This design was run with modified .lib files in place of the original ASAP7 PDK's. Gate delays, capacitances and power were changed (see the excerpt below), so these are not the results of the original ASAP7. The PDK's .lef, .gds and wire RC files are unchanged.

$ cat config.mk
export PLATFORM = asap7
export DESIGN_NAME = mem_arbiter
export DESIGN_NICKNAME = d
export VERILOG_FILES = /design/src/rtl/mem_arb_pkg.sv /design/src/rtl/mem_arb_watchdog.sv /design/src/rtl/mem_arbiter.sv
export SDC_FILE = /design/constraint.sdc
export NUM_CORES = 1
export LEC_CHECK = 0
export ABC_AREA = 1
export BUFFER_PORTS_ARGS = -buffer_cell BUFx2_ASAP7_75t_R
export CAP_MARGIN = 20
export CORE_ASPECT_RATIO = 0.8
export CORE_MARGIN = 1
export CORE_UTILIZATION = 30
export CORNER = TC
export CTS_CLUSTER_SIZE = 16
export DETAILED_ROUTE_END_ITERATION = 8
export GPL_TIMING_DRIVEN = 0
export PLACE_DENSITY = 0.58
export SETUP_SLACK_MARGIN = 10.0
export SYNTH_ARGS = -nofsm -noshare
export SYNTH_HDL_FRONTEND = slang
export SYNTH_SLANG_ARGS = --single-unit
export TC_NLDM_LIB_FILES = /design/modified/asap7sc7p5t_AO_RVT_TT_nldm_211120.lib /design/modified/asap7sc7p5t_INVBUF_RVT_TT_nldm_220122.lib /design/modified/asap7sc7p5t_OA_RVT_TT_nldm_211120.lib /design/modified/asap7sc7p5t_SIMPLE_RVT_TT_nldm_211120.lib /design/modified/asap7sc7p5t_SEQ_RVT_TT_nldm_220123.lib
$ cat constraint.sdc
# times in ps, capacitances in fF
create_clock -name clk -period 361 [get_ports clk]
set_input_delay 36.1 -clock clk [delete_from_list [all_inputs] [get_ports clk]]
set_output_delay 36.1 -clock clk [all_outputs]
set_load 10 [all_outputs]
$ cat src/rtl/mem_arb_pkg.sv
// Shared types and constants for the fetch/LSU memory arbiter.
package mem_arb_pkg;

  typedef enum logic [1:0] {
    IDLE,
    SERVE_IF,
    SERVE_LSU
  } arb_state_e;

  localparam int unsigned DEFAULT_TIMEOUT_CYCLES = 16;
  localparam logic [3:0]  FULL_MASK              = 4'hF;

endpackage

$ cat src/rtl/mem_arb_watchdog.sv
// Counts cycles spent serving a transaction; flags the cycle in which the
// limit is reached. Only instantiated when MEM_ARB_TIMEOUT_EN is defined.
module mem_arb_watchdog #(
  parameter int unsigned TimeoutCycles = 16
) (
  input  logic clk,
  input  logic rst,
  input  logic start,
  input  logic active,
  output logic expired
);

  logic [7:0] count;

  always_ff @(posedge clk) begin
    if (rst || start) begin
      count <= '0;
    end else if (active && (count != 8'hFF)) begin
      count <= count + 8'd1;
    end
  end

  // count holds (serve cycle - 1), so the limit is hit in serve cycle TimeoutCycles
  assign expired = active && (count == 8'(TimeoutCycles - 1));

endmodule

$ cat src/rtl/mem_arbiter.sv
// Two-master (fetch / LSU) arbiter onto a single memory port, LSU priority.
// Optional watchdog abort enabled by defining MEM_ARB_TIMEOUT_EN.
module mem_arbiter
  import mem_arb_pkg::*;
#(
  parameter int unsigned DataWidth     = 32,
  parameter int unsigned TimeoutCycles = DEFAULT_TIMEOUT_CYCLES
) (
  input  logic                 clk,
  input  logic                 rst,
  input  logic                 if_request,
  input  logic [DataWidth-1:0] if_addr,
  output logic                 if_data_valid,
  output logic [DataWidth-1:0] if_rdata,
  input  logic                 lsu_request,
  input  logic                 lsu_we_re,
  input  logic [3:0]           lsu_mask,
  input  logic [DataWidth-1:0] lsu_addr,
  input  logic [DataWidth-1:0] lsu_wdata,
  output logic                 lsu_data_valid,
  output logic [DataWidth-1:0] lsu_rdata,
  output logic                 mem_request,
  output logic                 mem_we_re,
  output logic [3:0]           mem_mask,
  output logic [DataWidth-1:0] mem_addr,
  output logic [DataWidth-1:0] mem_wdata,
  input  logic                 mem_data_valid,
  input  logic [DataWidth-1:0] mem_rdata,
  output logic                 timeout_err
);

  arb_state_e state;
  logic       expired;
  logic       done;

  if (TimeoutCycles < 2 || TimeoutCycles > 255) begin : g_bad_timeout
    $error("mem_arbiter: TimeoutCycles must be in 2..255");
  end

`ifdef MEM_ARB_TIMEOUT_EN
  mem_arb_watchdog #(
    .TimeoutCycles(TimeoutCycles)
  ) u_watchdog (
    .clk    (clk),
    .rst    (rst),
    .start  ((state == IDLE) && (lsu_request || if_request)),
    .active (state != IDLE),
    .expired(expired)
  );
`else
  assign expired = 1'b0;
`endif

  assign done = mem_data_valid || expired;

  always_ff @(posedge clk) begin
    if (rst) begin
      state       <= IDLE;
      mem_request <= 1'b0;
      mem_we_re   <= 1'b0;
      mem_mask    <= '0;
      mem_addr    <= '0;
      mem_wdata   <= '0;
    end else begin
      case (state)
        IDLE: begin
          if (lsu_request) begin
            state       <= SERVE_LSU;
            mem_request <= 1'b1;
            mem_we_re   <= lsu_we_re;
            mem_mask    <= lsu_mask;
            mem_addr    <= lsu_addr;
            mem_wdata   <= lsu_we_re ? lsu_wdata : '0;
          end else if (if_request) begin
            state       <= SERVE_IF;
            mem_request <= 1'b1;
            mem_we_re   <= 1'b0;
            mem_mask    <= FULL_MASK;
            mem_addr    <= if_addr;
            mem_wdata   <= '0;
          end
        end
        SERVE_IF, SERVE_LSU: begin
          if (done) begin
            state       <= IDLE;
            mem_request <= 1'b0;
          end
        end
        default: begin
          state       <= IDLE;
          mem_request <= 1'b0;
        end
      endcase
    end
  end

  // Completion is combinational in the serving cycle; reset suppresses it so
  // an aborted transaction never reports completion.
  always_comb begin
    if_data_valid  = 1'b0;
    lsu_data_valid = 1'b0;
    if_rdata       = '0;
    lsu_rdata      = '0;
    timeout_err    = 1'b0;
    if (!rst && done) begin
      if (state == SERVE_IF) begin
        if_data_valid = 1'b1;
        if_rdata      = mem_data_valid ? mem_rdata : '0;
      end else if (state == SERVE_LSU) begin
        lsu_data_valid = 1'b1;
        lsu_rdata      = mem_data_valid ? mem_rdata : '0;
      end
      timeout_err = (state != IDLE) && !mem_data_valid;
    end
  end

endmodule

$ cat asap7_excerpts/config.mk
# Excerpt of asap7/config.mk
# The design's config.mk overrides what is set with ?=.
export DONT_USE_CELLS          = *x1p*_ASAP7* *xp*_ASAP7*
export DONT_USE_CELLS          += SDF* ICG*
export MIN_ROUTING_LAYER       ?= M2
export MIN_CLK_ROUTING_LAYER   ?= M4
export MAX_ROUTING_LAYER       ?= M7
$ cat asap7_excerpts/tech.lef
# Excerpt of asap7/lef/asap7_tech_1x_201209.lef
LAYER M2
  TYPE ROUTING ;
  DIRECTION HORIZONTAL ;
  WIDTH 0.018 ;
  PITCH 0.045 0.036 ;
END M2
LAYER M3
  TYPE ROUTING ;
  DIRECTION VERTICAL ;
  PITCH 0.036 ;
  WIDTH 0.018 ;
END M3
LAYER M4
  TYPE ROUTING ;
  DIRECTION HORIZONTAL ;
  PITCH 0.048 ;
  WIDTH 0.024 ;
END M4
LAYER M5
  TYPE ROUTING ;
  DIRECTION VERTICAL ;
  PITCH 0.048 ;
  WIDTH 0.024 ;
END M5
LAYER M6
  TYPE ROUTING ;
  DIRECTION HORIZONTAL ;
  PITCH 0.064 ;
  WIDTH 0.032 ;
END M6
LAYER M7
  TYPE ROUTING ;
  DIRECTION VERTICAL ;
  PITCH 0.064 ;
  WIDTH 0.032 ;
  TYPE ROUTING ;
  DIRECTION VERTICAL ;
END M7
# Excerpt of asap7/lef/asap7sc7p5t_28_R_1x_220121a.lef
SITE asap7sc7p5t
  CLASS CORE ;
  SIZE 0.054 BY 0.270 ;
END asap7sc7p5t
$ cat asap7_excerpts/setRC.tcl
# Excerpt of asap7/setRC.tcl
# Resistance in kohm and capacitance in fF, per um of wire. Final timing uses extracted values instead.
set_layer_rc -layer M2 -resistance 4.62311E-02 -capacitance 1.84542E-01
set_layer_rc -layer M3 -resistance 3.63251E-02 -capacitance 1.53955E-01
set_layer_rc -layer M4 -resistance 2.03083E-02 -capacitance 1.89434E-01
set_layer_rc -layer M5 -resistance 1.93005E-02 -capacitance 1.71593E-01
set_layer_rc -layer M6 -resistance 1.18619E-02 -capacitance 1.76146E-01
set_layer_rc -layer M7 -resistance 1.25311E-02 -capacitance 1.47030E-01
set_wire_rc -signal -resistance 3.23151E-02 -capacitance 1.73323E-01
set_wire_rc -clock -resistance 5.13971E-02 -capacitance 1.44549E-01
$ cat asap7_excerpts/modified/cells.lib
/* Modified .lib (not the original ASAP7 values) */
/* An excerpt, not the whole library; the values are the modified ones that the flow read. Cells:
   for some kinds of gate, the type with the most total area after synthesis of run 1. It also
   covers part of the worst setup path after synthesis of run 1. Delay tables are given for some
   arcs of that path, cut to the rows and columns near its slews and loads. The other tables are
   samples, cut to their first index points. Units and nominal conditions, the same in each file,
   are given once. Other cells, attributes and tables are omitted. */
/* /design/modified/asap7sc7p5t_AO_RVT_TT_nldm_211120.lib (modified) */
library (asap7sc7p5t_AO_RVT_TT_nldm_211120) {
  delay_model : table_lookup;
  capacitive_load_unit (1,ff);
  leakage_power_unit : "1pW";
  time_unit : "1ps";
  voltage_unit : "1V";
  nom_voltage : 0.7;
  lu_table_template (delay_template_7x7_x1) {
    variable_1 : input_net_transition;
    variable_2 : total_output_net_capacitance;
  }
  cell (AO21x1_ASAP7_75t_R) {
    area : 0.08748;
    leakage_power () {
      value : 151.666;
    }
    pin (Y) {
      direction : output;
      function : "(A1 * A2) + (B)";
      timing () {
        related_pin : "A1";
        timing_sense : positive_unate;
        timing_type : combinational;
        cell_rise (delay_template_7x7_x1) {
          index_1 ("5, 10");
          index_2 ("0.72, 1.44");
          values ( \
            "28.2719, 33.8209", \
            "30.1505, 35.6968" \
          );
        }
      }
    }
    pin (A1) {
      direction : input;
      capacitance : 0.561585;
      rise_capacitance : 0.561585;
      fall_capacitance : 0.552954;
    }
    pin (A2) {
      direction : input;
      capacitance : 0.57572;
      rise_capacitance : 0.57572;
      fall_capacitance : 0.575306;
    }
    pin (B) {
      direction : input;
      capacitance : 0.576444;
      rise_capacitance : 0.570155;
      fall_capacitance : 0.576444;
    }
  }
}
/* /design/modified/asap7sc7p5t_INVBUF_RVT_TT_nldm_220122.lib (modified) */
library (asap7sc7p5t_INVBUF_RVT_TT_nldm_211120) {
  lu_table_template (delay_template_7x7_x1) {
    variable_1 : input_net_transition;
    variable_2 : total_output_net_capacitance;
  }
  cell (BUFx2_ASAP7_75t_R) {
    area : 0.0729;
    leakage_power () {
      value : 237.381;
    }
    pin (Y) {
      direction : output;
      function : "A";
      timing () {
        related_pin : "A";
        timing_sense : positive_unate;
        timing_type : combinational;
        cell_rise (delay_template_7x7_x1) {
          index_1 ("20, 40, 80");
          index_2 ("5.76, 11.52, 23.04");
          values ( \
            "33.1119, 45.1919, 69.2127", \
            "38.979, 51.1107, 75.07", \
            "46.8458, 59.0427, 83.0585" \
          );
        }
      }
    }
    pin (A) {
      direction : input;
      capacitance : 0.390024;
      rise_capacitance : 0.390024;
      fall_capacitance : 0.389988;
    }
  }
  cell (INVx1_ASAP7_75t_R) {
    area : 0.04374;
    leakage_power () {
      value : 77.2498;
    }
    pin (Y) {
      direction : output;
      function : "!A";
      timing () {
        related_pin : "A";
        timing_sense : negative_unate;
        timing_type : combinational;
        cell_rise (delay_template_7x7_x1) {
          index_1 ("40, 80");
          index_2 ("1.44, 2.88");
          values ( \
            "32.9108, 44.8954", \
            "44.716, 61.5977" \
          );
        }
      }
    }
    pin (A) {
      direction : input;
      capacitance : 0.638526;
      rise_capacitance : 0.638526;
      fall_capacitance : 0.638236;
    }
  }
}
/* /design/modified/asap7sc7p5t_OA_RVT_TT_nldm_211120.lib (modified) */
library (asap7sc7p5t_OA_RVT_TT_nldm_211120) {
  lu_table_template (delay_template_7x7_x1) {
    variable_1 : input_net_transition;
    variable_2 : total_output_net_capacitance;
  }
  power_lut_template (power_template_7x7_x1) {
    variable_1 : input_transition_time;
    variable_2 : total_output_net_capacitance;
  }
  cell (OA21x2_ASAP7_75t_R) {
    area : 0.10206;
    leakage_power () {
      value : 168.931;
    }
    pin (Y) {
      direction : output;
      function : "(A1 * B) + (A2 * B)";
      timing () {
        related_pin : "A1";
        timing_sense : positive_unate;
        timing_type : combinational;
        cell_rise (delay_template_7x7_x1) {
          index_1 ("5, 10");
          index_2 ("1.44, 2.88");
          values ( \
            "23.5591, 27.6782", \
            "25.2578, 29.3741" \
          );
        }
      }
      internal_power () {
        related_pin : "B";
        when : "(!A1 * A2)";
        rise_power (power_template_7x7_x1) {
          index_1 ("5, 10, 20");
          index_2 ("1.44, 2.88");
          values ( \
            "0.145887, 0.152937", \
            "0.142777, 0.149614", \
            "0.139262, 0.142428" \
          );
        }
      }
    }
    pin (A1) {
      direction : input;
      capacitance : 0.510309;
      rise_capacitance : 0.503373;
      fall_capacitance : 0.510309;
    }
    pin (A2) {
      direction : input;
      capacitance : 0.5381;
      rise_capacitance : 0.53721;
      fall_capacitance : 0.5381;
    }
    pin (B) {
      direction : input;
      capacitance : 0.526842;
      rise_capacitance : 0.526842;
      fall_capacitance : 0.519902;
    }
  }
}
/* /design/modified/asap7sc7p5t_SIMPLE_RVT_TT_nldm_211120.lib (modified) */
library (asap7sc7p5t_SIMPLE_RVT_TT_nldm_211120) {
  lu_table_template (delay_template_7x7_x1) {
    variable_1 : input_net_transition;
    variable_2 : total_output_net_capacitance;
  }
  power_lut_template (power_template_7x7_x1) {
    variable_1 : input_transition_time;
    variable_2 : total_output_net_capacitance;
  }
  cell (AND2x2_ASAP7_75t_R) {
    area : 0.08748;
    leakage_power () {
      value : 191.726;
    }
    pin (Y) {
      direction : output;
      function : "(A * B)";
      timing () {
        related_pin : "B";
        timing_sense : positive_unate;
        timing_type : combinational;
        cell_rise (delay_template_7x7_x1) {
          index_1 ("40, 80");
          index_2 ("5.76, 11.52");
          values ( \
            "50.5853, 65.6911", \
            "59.3938, 74.6701" \
          );
        }
      }
      internal_power () {
        related_pin : "B";
        rise_power (power_template_7x7_x1) {
          index_1 ("5, 10");
          index_2 ("1.44, 2.88");
          values ( \
            "0.122568, 0.128117", \
            "0.120201, 0.125688" \
          );
        }
      }
    }
    pin (A) {
      direction : input;
      capacitance : 0.463993;
      rise_capacitance : 0.463993;
      fall_capacitance : 0.451299;
    }
    pin (B) {
      direction : input;
      capacitance : 0.505269;
      rise_capacitance : 0.504984;
      fall_capacitance : 0.505269;
    }
  }
  cell (NAND2x1_ASAP7_75t_R) {
    area : 0.08748;
    leakage_power () {
      value : 128.642;
    }
    pin (Y) {
      direction : output;
      function : "(!A) + (!B)";
      timing () {
        related_pin : "B";
        timing_sense : negative_unate;
        timing_type : combinational;
        cell_fall (delay_template_7x7_x1) {
          index_1 ("40, 80");
          index_2 ("1.44, 2.88");
          values ( \
            "23.3209, 31.9706", \
            "29.5153, 41.4282" \
          );
        }
      }
    }
    pin (A) {
      direction : input;
      capacitance : 0.802048;
      rise_capacitance : 0.802048;
      fall_capacitance : 0.772717;
    }
    pin (B) {
      direction : input;
      capacitance : 0.802168;
      rise_capacitance : 0.800963;
      fall_capacitance : 0.802168;
    }
  }
  cell (NOR2x1_ASAP7_75t_R) {
    area : 0.08748;
    leakage_power () {
      value : 93.5516;
    }
    pin (Y) {
      direction : output;
      function : "(!A * !B)";
      timing () {
        related_pin : "B";
        timing_sense : negative_unate;
        timing_type : combinational;
        cell_rise (delay_template_7x7_x1) {
          index_1 ("10, 20, 40, 80");
          index_2 ("1.44, 2.88");
          values ( \
            "13.875, 20.0259", \
            "17.2495, 23.5691", \
            "22.2512, 30.3681", \
            "28.7302, 39.5679" \
          );
        }
      }
    }
    pin (A) {
      direction : input;
      capacitance : 1.08147;
      rise_capacitance : 1.04084;
      fall_capacitance : 1.08147;
    }
    pin (B) {
      direction : input;
      capacitance : 1.09855;
      rise_capacitance : 1.09855;
      fall_capacitance : 1.09589;
    }
  }
  cell (OR3x1_ASAP7_75t_R) {
    area : 0.08748;
    leakage_power () {
      value : 105.702;
    }
    pin (Y) {
      direction : output;
      function : "(A) + (B) + (C)";
      timing () {
        related_pin : "A";
        timing_sense : positive_unate;
        timing_type : combinational;
        cell_rise (delay_template_7x7_x1) {
          index_1 ("5, 10, 20");
          index_2 ("0.72, 1.44");
          values ( \
            "17.1631, 21.1108", \
            "19.3247, 23.265", \
            "23.0335, 26.9833" \
          );
        }
      }
    }
    pin (A) {
      direction : input;
      capacitance : 0.561934;
      rise_capacitance : 0.561934;
      fall_capacitance : 0.559941;
    }
    pin (B) {
      direction : input;
      capacitance : 0.525409;
      rise_capacitance : 0.514656;
      fall_capacitance : 0.525409;
    }
    pin (C) {
      direction : input;
      capacitance : 0.525681;
      rise_capacitance : 0.513924;
      fall_capacitance : 0.525681;
    }
  }
  cell (TIELOx1_ASAP7_75t_R) {
    area : 0.04374;
    leakage_power () {
      value : 2.20193;
    }
    pin (L) {
      direction : output;
      function : "0";
    }
  }
}
/* /design/modified/asap7sc7p5t_SEQ_RVT_TT_nldm_220123.lib (modified) */
library (asap7sc7p5t_SEQ_RVT_TT_nldm_220123) {
  lu_table_template (delay_template_7x7) {
    variable_1 : input_net_transition;
    variable_2 : total_output_net_capacitance;
  }
  power_lut_template (passive_power_template_7x1) {
    variable_1 : input_transition_time;
  }
  cell (DFFHQNx1_ASAP7_75t_R) {
    area : 0.2916;
    leakage_power () {
      value : 215.953;
    }
    pin (QN) {
      direction : output;
      function : "IQN";
      timing () {
        related_pin : "CLK";
        timing_sense : non_unate;
        timing_type : rising_edge;
        cell_fall (delay_template_7x7) {
          index_1 ("5, 10");
          index_2 ("2.88, 5.76");
          values ( \
            "66.0183, 79.9357", \
            "67.9651, 81.883" \
          );
        }
      }
    }
    pin (CLK) {
      direction : input;
      capacitance : 0.375041;
      rise_capacitance : 0.374829;
      fall_capacitance : 0.375041;
      internal_power () {
        when : "(!D * !QN)";
        fall_power (passive_power_template_7x1) {
          index_1 ("5, 10, 20");
          values ( \
            "0.510715, 0.50766, 0.50241" \
          );
        }
      }
    }
    pin (D) {
      direction : input;
      capacitance : 0.441469;
      rise_capacitance : 0.441469;
      fall_capacitance : 0.439008;
    }
    ff (IQN,IQNN) {
      clocked_on : "CLK";
      next_state : "!D";
    }
  }
}
Results with the modified .lib:
* The excerpt's cells in the synthesized netlist of run 1
Instances and area:
- DFFHQNx1 | number 72, area 20.995 µm²
- OA21x2 | number 104, area 10.614 µm²
- AND2x2 | number 99, area 8.661 µm²
- INVx1 | number 109, area 4.768 µm²
- NAND2x1 | number 37, area 3.237 µm²
- AO21x1 | number 32, area 2.799 µm²
- BUFx2 | number 32, area 2.333 µm²
- NOR2x1 | number 8, area 0.700 µm²
- OR3x1 | number 1, area 0.087 µm²
- TIELOx1 | number 1, area 0.044 µm²
- other types (11) | number 52, area 5.016 µm²
- total | number 547, area 59.253 µm²

* Slew, load and delay along the worst setup path after synthesis of run 1
Ideal clock, no wire load.
Launch: path kind register -> output, clock arrival at the launching flip-flop 0.0 ps
Arcs:
- DFFHQNx1 | arc CLK -> QN, edge in and out rise -> fall, input slew 0.0 ps, output load 3.67 fF, arc delay 67.9 ps
- INVx1 | arc A -> Y, edge in and out fall -> rise, input slew 44.7 ps, output load 2.41 fF, arc delay 42.8 ps
- NAND2x1 | arc B -> Y, edge in and out rise -> fall, input slew 50.5 ps, output load 2.19 fF, arc delay 29.9 ps
- NOR2x1 | arc B -> Y, edge in and out fall -> rise, input slew 35.9 ps, output load 2.69 fF, arc delay 27.9 ps
- BUFx2 | arc A -> Y, edge in and out rise -> rise, input slew 35.9 ps, output load 14.54 fF, arc delay 56.2 ps
- AND2x2 | arc B -> Y, edge in and out rise -> rise, input slew 70.5 ps, output load 10.00 fF, arc delay 68.5 ps
End of the path: arrival 293.2 ps, required time 324.9 ps, path slack 31.7 ps

Results with the modified .lib:
==> results of run 1 <==
[state kept, by name (all words and copies together), names as in the netlist]
name,cells
mem_addr,32
mem_wdata,32
mem_mask,4
state,2
mem_request,1
mem_we_re,1
[power groups by stage]
stage | sequential, mW | clock [mW] | combinational, mW
floorplan | 0.248 | 0 | 0.182
global placement | 0.248 | 0 | 0.235
detailed placement | 0.248 | 0 | 0.235
CTS | 0.240 | 0.137 | 0.239
global route | 0.240 | 0.145 | 0.254
finish | 0.240 | 0.134 | 0.242
[cell usage after synthesis (all sizes together)]
cell	instances
AO21	32
AOI21	1
OA31	1
OA21	104
NAND2	38
DFFHQN	72
AND3	32
NOR3	1
OR3	1
TIELO	1
INV	113
BUF	40
NOR2	9
AND2	99
OAI21	3
[timing repair]
item,CTS,global route
cloned,0,3
pin swaps,0,12
endpoints found under the setup margin,66,63
endpoints found under the hold margin,6,0
setup buffers,4,1
resized for setup,71,106
hold buffers,5,0
[metal layers]
| metal | part of all wire [%] | vias up | wire length (um) |
|---|---|---|---|
| M1 | - | 2255 | - |
| M2 | 40 | 2492 | 687 |
| M3 | 39 | 380 | 683 |
| M4 | 14 | 146 | 234 |
| M5 | 7.2 | 0 | 125 |
| M6 | 0 | 0 | 0 |
| M7 | 0 | - | 0 |
[final timing paths]
path | to | slack, ps | depth (start not counted)
max | if_rdata[9] | 8 | 6
min | state[0] | 5 | 3
max reg2reg | mem_addr[23] | 64 | 8
min reg2reg | mem_request | 86 | 3
[through the flow]
step           cell area, sq um  instances  utilization (%)  TNS (ps)  setup WS [ps]
5_1_grt                    90.6        939             46.6      -175          -9.02
3_5_place_dp               81.7        910             42.0         0           12.3
4_1_cts                    85.9        935             44.2         0           5.31
2_1_floorplan              59.3        547                -         0           31.7
6_report                   90.6        939             46.6         0           7.57
3_3_place_gp               81.7        910             42.0         0           13.2
[tightest hold or removal path: stages]
cell and delay (ps):
BUFx2 16, BUFx2 21, NOR2x1 11
[kinds of logic (layout without fill, tap and decap cells)]
| family | count (synthesis) | after routing | synth area share [%] |
|---|---|---|---|
| buffers and inverters | 153 | 453 | 13.8 |
| DFF | 72 | 72 | 35.4 |
| other | 1 | 1 | 0.0738 |
| and+or+nand+nor | 180 | 180 | 26.9 |
| AOI/OAI and AO/OA | 141 | 141 | 23.8 |
[cell type report]
class                   count  area [sq um]
plain buffers              40          3.43
repair buffers            284          25.5
tie cells                   1        0.0437
clock buffers              15          1.90
clock inverters             1        0.0583
fillers                  1039           104
flip-flops and latches     72          21.0
multi-input cells         321          31.0
inverters                 113          5.03
well taps                  92          2.68
==> reports/results.tsv, run 1 <==
stage	metric	value	unit
run_status	status	completed	
route	drt first pass iters	3	
worst_setup_path	critical-path cell list	INVx2 > OR3x1 > INVx3 > BUFx6f > AND2x2 > BUFx6f	
worst_setup_path	Setup crit start kind	register	
route	Post-DRT Antenna Nets	0	
yosys	sequential cell area fraction in the yosys report	35.4	%
timing	setup violators final	0	
timing	RSZ-0062 raised after global routing	true	
timing	Layout Skew	3.15	ps
power	Logic pwr share	39.3	%
placed_design	HPWL Detailed	1.36	mm
power	leakage power	151	nW
power	switching part of the total	38.5	%
placed_design	PortBufs	271	
floorplanning	DIE WIDTH	17.7	um
worst_setup_path	worst-path fanout max	8	
timing	Final period util	97.9	%
yosys	Synth area leaders	DFFHQNx1, OA21x2, AND2x2	
layout	Area Overhead vs Synth	53.0	%
global_routing	GR Util All Layers	7.84	%
power	worst vdd ir	2150	uV
yosys	Synth Register Bits	72	
worst_setup_path	origin of the critical flop-to-flop path	state[1]	
global_routing	vias in the first global route	5080	
worst_setup_path	CP max stage delay	66	ps
clocking	Root Buffer	BUFx4	
yosys	Ys Warns	1	
global_routing	first-pass GRT wire length	2.58	mm
yosys	Avg Inst Size Synth	0.108	sq um
worst_setup_path	WP data required	325	ps
clocking	maximum root-to-sink buffer count	2	
placed_design	Placer Congestion	0.556	
yosys	post-synth top area cell	DFFHQNx1	
floorplanning	IO Count	275	
route	Vias	5273	
yosys	Syn Nets	685	
route	DR WL/cell	1.84	um
global_routing	M3 Track Usage GR	12.7	%
worst_setup_path	Setup CP Type	reg -> out	
timing	Min Clock Period, post-route	353	ps
worst_setup_path	most used cell, CP	BUFx6f	
clocking	Reg clk slew, reported paths	21	ps
min_path	type of the tightest min-delay check	in -> reg	
route	Iter 0 DRT Violations	81	
timing	Hold WS	5.20	ps
global_routing	routing usage on M4	5.48	%
power	Tot Pwr	615	uW
floorplanning	Core Region	194	sq um
timing	max_slew headroom	71.1	%
worst_setup_path	Buf+Inv Stages, Crit Path	4	
run	Max-Cap Viols	0	
layout	commonest cells after routing, fill and taps aside	BUFx2, INVx1, OA21x2	
yosys	top-area cell type share of the netlist area	35.4	%
route	final wirelength	1.73	mm
power	power per cell area	6780	nW/um^2
power	clock share of power	21.7	%
global_routing	largest net degree at the start of global routing	12	
worst_setup_path	Crit-path slowest cell	DFFHQNx1	
route	number of vias per cell	5.62	
worst_setup_path	Arr. time, crit path	317	ps
floorplanning	Cell Rows	46	
layout	Antenna Cells	0	
worst_setup_path	delay-heaviest family, CP	buffers and inverters	
route	DRC Markers	0	
worst_setup_path	Crit. End Element	output port	
layout	share of layout cells above drive strength 1	65.3	%
yosys	synthesized cell area	59.3	sq um
clocking	Sink Count	72	
global_routing	global route hottest layer	M2	
global_routing	GR Layer Usage M2	17.6	%
clocking	total CTS buffers	9	
timing	Slew Viols, Final	0	
floorplanning	Initial Util	30.5	%
layout	nets	980	
min_path	Hold Startpoint	rst	
timing	maximum clock rate	2830	MHz
timing	worst slew pin tran	92.3	ps
floorplanning	die area	258	sq um
clocking	H-tree depth	3	
power	Cell Int Power	378	uW
timing	final hold violation count	0	
clocking	clock latency on the worst-skew pair	62	ps
global_routing	Remaining Overflow, GRT	0	
yosys	Syn Inst Count	547	
worst_setup_path	CP Launch Point	state[1]	
yosys	Yosys cell types	21	
power	Flop pwr share	39.0	%
layout	most common cell after layout, fill and taps aside	BUFx2	
floorplanning	DIE HEIGHT	14.6	um
power	switching pwr	237	uW
clocking	CTS tree	done	
Power figures use the tool's default switching activity.
==> inputs of run 2 (changes only) <==
- PLACE_DENSITY: 0.58 -> 0.72
- clock period: 361 -> 310 ps (I/O delays scaled with it)
Results with the modified .lib:
==> reports/results.tsv, run 2 (synthesis results as in run 1) <==
stage	metric	value	unit	change
floorplanning	Cell Rows	46		unchanged
placed_design	HPWL Detailed	1.44	mm	+5.7%
global_routing	GR Layer Usage M2	20.7	%	+3.1 points
layout	Antenna Cells	0		unchanged
placed_design	dpl cells	910		unchanged
timing	Slew Viols, Final	0		unchanged
timing	setup violators final	66		+66
floorplanning	die area	258	sq um	unchanged
layout	commonest cells after routing, fill and taps aside	BUFx2, INVx1, OA21x2		
worst_setup_path	WP data required	279	ps	-46 ps
route	Vias	5654		+7.2%
timing	final hold violation count	0		unchanged
run	Max-Cap Viols	0		unchanged
timing	RSZ-0062 raised after global routing	true		
floorplanning	Core Region	194	sq um	unchanged
run_status	failing checks	setup timing		
route	drt first pass iters	4		+1
min_path	type of the tightest min-delay check	in -> reg		
worst_setup_path	Setup CP Type	reg -> out		
min_path	cell depth of the worst hold path	3		unchanged
timing	maximum clock rate	2870	MHz	
layout	fin cells	954		+1.6%
global_routing	Remaining Overflow, GRT	0		unchanged
layout	share of layout cells above drive strength 1	65.9	%	+0.60 points
worst_setup_path	Crit. End Element	output port		
layout	biggest regs	mem_addr: 32 flops, mem_wdata: 32 flops, mem_mask: 4 flops		
placed_design	worst slack at placement	-26.7	ps	-39.0 ps
layout	nets	995		+1.5%
layout	most common cell after layout, fill and taps aside	BUFx2		
timing	worst slew pin tran	97.6	ps	+5.29 ps
route	DRC Markers	0		unchanged
clocking	CTS tree	done		
power	leakage power	209	nW	+39%
placed_design	Placer Congestion	0.549		-1.2%
route	Post-DRT Antenna Nets	0		unchanged
timing	Hold WS	7.08	ps	+1.88 ps
timing	max_slew headroom	69.5	%	-1.7 points
global_routing	GR Util All Layers	9.43	%	+1.6 points
layout	Area Overhead vs Synth	73.1	%	
clocking	Reg clk slew, reported paths	24	ps	+4 ps
power	worst vdd ir	2150	uV	-0.12%
clocking	maximum root-to-sink buffer count	2		unchanged
layout	Core Util, Final	52.7	%	+6.1 points
placed_design	PortBufs	271		unchanged
global_routing	M3 Track Usage GR	16.3	%	+3.6 points
global_routing	first-pass GRT wire length	3.03	mm	+18%
route	DR WL/cell	2.20	um	+20%
worst_setup_path	worst-path fanout max	8		unchanged
floorplanning	DIE HEIGHT	14.6	um	unchanged
timing	Layout Skew	3.24	ps	+0.0899 ps
floorplanning	Initial Util	30.5	%	unchanged
clocking	Root Buffer	BUFx4		
global_routing	largest net degree at the start of global routing	14		+2
worst_setup_path	Worst Reg-to-Reg Cells	8		unchanged
clocking	H-tree depth	3		unchanged
global_routing	global route hottest layer	M2		
run_status	status	complete, but fails checks		
power	Tot Pwr	731	uW	+19%
timing	Final period util	112	%	
timing	PnR worst setup slack	-38.4	ps	-45.9 ps
global_routing	routing usage on M4	6.85	%	+1.4 points
floorplanning	IO Count	275		unchanged
clocking	Sink Count	72		unchanged
clocking	total CTS buffers	9		unchanged
clocking	clock latency on the worst-skew pair	63	ps	about the same
power	power per cell area	7130	nW/um^2	+5.1%
route	final wirelength	2.10	mm	+21%
route	Iter 0 DRT Violations	84		+3.7%
worst_setup_path	Setup crit start kind	register		
layout	filler instances	934		-10%
worst_setup_path	Arr. time, crit path	317	ps	about the same
route	number of vias per cell	5.93		+5.5%
global_routing	vias in the first global route	5382		+5.9%
floorplanning	DIE WIDTH	17.7	um	unchanged
timing	Min Clock Period, post-route	348	ps	
## run 2: cell types whose count changed in the layout (fill, tap and decap cells not counted), moves of 6 or more
cell     previous run  this run
BUFx2             245       239
BUFx12f            15        62
AND2x4             15        58
BUFx3              41        12
AND2x2             84        41
## run 2: timing repair
item                                   in CTS  in global routing
hold buffers                                7                  0
setup buffers                              12                  8
setup endpoints to repair                 109                107
pin swaps                                   5                 22
gates resized for setup                   300                 54
gates cloned                                4                  2
endpoints found under the hold margin       6                  0
## run 2: critical path, cell delays in order (launching register included)
cell and delay [ps]:
DFFHQNx1 67, INVx2 19, OR3x1 48, INVx3 36
BUFx6f 31, AND2x4 27, BUFx12f 20
## run 2: metal layers
layer / vias up / wire length [um]
M4: 89 / 332
M1: 2285 / -
M3: 432 / 878
M7: - / 0
M2: 2848 / 810
M6: 0 / 0
M5: 0 / 79
## run 2: per-stage QoR
step           setup TNS (ps)  instance area, sq um
2_1_floorplan               0                  60.4
3_3_place_gp             -873                  82.8
3_5_place_dp             -909                  82.8
4_1_cts                 -2070                  98.9
5_1_grt                 -2997                   103
6_report                -1900                   103
## run 2: cell type report
| type | count | area (sq um) | area share [%] |
|---|---|---|---|
| Buffer | 38 | 3.46 | 3.37 |
| Clock buffer | 11 | 1.36 | 1.32 |
| Clock inverter | 5 | 0.379 | 0.370 |
| Inverter | 113 | 5.03 | 4.90 |
| Multi-Input combinational cell | 321 | 33.5 | 32.7 |
| Sequential cell | 72 | 21.0 | 20.5 |
| Tap cell | 92 | 2.68 | 2.62 |
| Tie cell | 1 | 0.0437 | 0.0426 |
| Timing Repair Buffer | 301 | 35.1 | 34.2 |
## run 2: worst paths after layout
check / slack [ps] / endpoint / start
worst max-delay path: -38 / if_rdata[10] / state[1]
worst min-delay path: 7 / mem_mask[3] / lsu_mask[3]
worst max register to register: 25 / mem_addr[14] / state[1]
worst min register to register: 85 / mem_request / mem_request
## run 2: where the power goes
part	switching [mW]	internal [mW]	total, mW
combinational	0.198	0.104	0.303
clock	0.0920	0.0576	0.150
sequential	0.00641	0.272	0.279
total	0.297	0.434	0.731
==> inputs of run 3 (changes only) <==
- MAX_ROUTING_LAYER: not set -> M5
Results with the modified .lib:
==> reports/results.tsv, run 3 (synthesis results as in run 1) <==
stage	metric	value	unit	change
layout	Core Util, Final	52.7	%	unchanged
power	leakage power	209	nW	about the same
floorplanning	Cell Rows	46		unchanged
power	Tot Pwr	731	uW	about the same
placed_design	Placer Congestion	0.613		+12%
route	drt first pass iters	4		unchanged
worst_setup_path	worst-path fanout max	8		unchanged
layout	Area Overhead vs Synth	73.1	%	unchanged
route	Iter 0 DRT Violations	80		-4.8%
global_routing	largest net degree at the start of global routing	14		unchanged
floorplanning	DIE HEIGHT	14.6	um	unchanged
run_status	status	complete, but fails checks		
clocking	Sink Count	72		unchanged
clocking	Root Buffer	BUFx4		
floorplanning	die area	258	sq um	unchanged
power	worst vdd ir	2170	uV	+1.0%
layout	filler instances	942		+0.86%
timing	setup violators final	66		unchanged
timing	Min Clock Period, post-route	351	ps	+2.90 ps
run_status	failing checks	setup timing		
route	number of vias per cell	5.89		-0.64%
timing	Final period util	113	%	+0.93 points
layout	most common cell after layout, fill and taps aside	BUFx2		
timing	max_slew headroom	69.5	%	about the same
layout	nets	995		unchanged
run	Max-Cap Viols	0		unchanged
floorplanning	Initial Util	30.5	%	unchanged
clocking	Reg clk slew, reported paths	24	ps	about the same
layout	footprint of the multi-input gates	33.5	sq um	unchanged
global_routing	first-pass GRT wire length	3.03	mm	about the same
clocking	CTS tree	done		
clocking	clock latency on the worst-skew pair	63	ps	about the same
worst_setup_path	WP data required	279	ps	about the same
placed_design	HPWL Detailed	1.44	mm	unchanged
clocking	total CTS buffers	9		unchanged
timing	Layout Skew	3.23	ps	-0.00913 ps
layout	share of layout cells above drive strength 1	65.9	%	unchanged
route	DR WL/cell	2.22	um	+1.0%
timing	maximum clock rate	2850	MHz	-0.82%
floorplanning	DIE WIDTH	17.7	um	unchanged
layout	biggest regs	mem_addr: 32 flops, mem_wdata: 32 flops, mem_mask: 4 flops		
worst_setup_path	Crit. End Element	output port		
timing	worst slew pin tran	97.5	ps	-0.170 ps
layout	Antenna Cells	0		unchanged
clocking	H-tree depth	3		unchanged
global_routing	vias in the first global route	5391		+0.17%
timing	Hold WS	7.08	ps	+0.00197 ps
min_path	type of the tightest min-delay check	in -> reg		
global_routing	GR Util All Layers	12.2	%	+2.8 points
route	final wirelength	2.12	mm	+1.0%
global_routing	Remaining Overflow, GRT	0		unchanged
route	Post-DRT Antenna Nets	0		unchanged
layout	register area	21.0	sq um	unchanged
route	DRC Markers	0		unchanged
timing	RSZ-0062 raised after global routing	true		
power	power per cell area	7130	nW/um^2	about the same
floorplanning	IO Count	275		unchanged
timing	Slew Viols, Final	0		unchanged
timing	final hold violation count	0		unchanged
floorplanning	Core Region	194	sq um	unchanged
timing	PnR worst setup slack	-41.3	ps	-2.90 ps
worst_setup_path	Setup CP Type	reg -> out		
clocking	maximum root-to-sink buffer count	2		unchanged
layout	commonest cells after routing, fill and taps aside	BUFx2, INVx1, OA21x2		
worst_setup_path	Setup crit start kind	register		
worst_setup_path	Arr. time, crit path	320	ps	+3 ps
placed_design	PortBufs	271		unchanged
route	Vias	5618		-0.64%
-- run 3: cell counts in the layout (fill, tap and decap cells not counted) --
Identical to the previous run, type by type.
-- run 3: repair_timing --
action,CTS,global route
pin swaps,5,21
hold buffers,7,0
setup buffers,12,8
resized for setup,300,54
endpoints found under the setup margin,112,107
gates cloned,4,2
hold endpoints to repair,6,0
-- run 3: stage by stage --
stage / setup slack [ps] / setup TNS, ps / instance area, sq um / std cells
2_1_floorplan: 16.6 / 0 / 60.4 / 547
3_3_place_gp: -27.7 / -877 / 82.8 / 910
3_5_place_dp: -26.8 / -913 / 82.8 / 910
4_1_cts: -40.2 / -2080 / 98.9 / 949
5_1_grt: -55.5 / -2958 / 103 / 954
6_report: -41.3 / -1950 / 103 / 954
-- run 3: metal layers --
metal | routed length, um | vias up | track usage [%]
M7 | 0 | - | -
M6 | 0 | 0 | -
M5 | 88 | 0 | 2.85
M4 | 293 | 87 | 5.99
M3 | 888 | 410 | 16.2
M2 | 852 | 2836 | 21.4
M1 | - | 2285 | -
-- run 3: layout make-up --
class,count,share of cell area (%)
repair buffers,301,34.2
inverters,113,4.90
clock buffers,11,1.32
flip-flops and latches,72,20.5
multi-input cells,321,32.7
well taps,92,2.62
tie cells,1,0.0426
plain buffers,38,3.37
clock inverters,5,0.370
-- run 3: final timing paths --
kind	endpoint	slack, ps	cells past startpoint	start
setup / recovery	if_rdata[9]	-41	6	state[1]
hold reg to reg	mem_request	85	3	mem_request
setup reg to reg	mem_addr[5]	26	8	state[1]
hold / removal	mem_mask[3]	7	3	lsu_mask[3]
-- run 3: power by group --
group	internal, mW	switching (mW)
clock network	0.0576	0.0925
registers	0.272	0.00643
logic	0.104	0.198
-- run 3: critical path: stages (launching register included) --
cell and delay [ps]:
DFFHQNx1 67, INVx2 19, OR3x1 49, INVx3 36, BUFx6f 30, AND2x2 28
BUFx6f 24
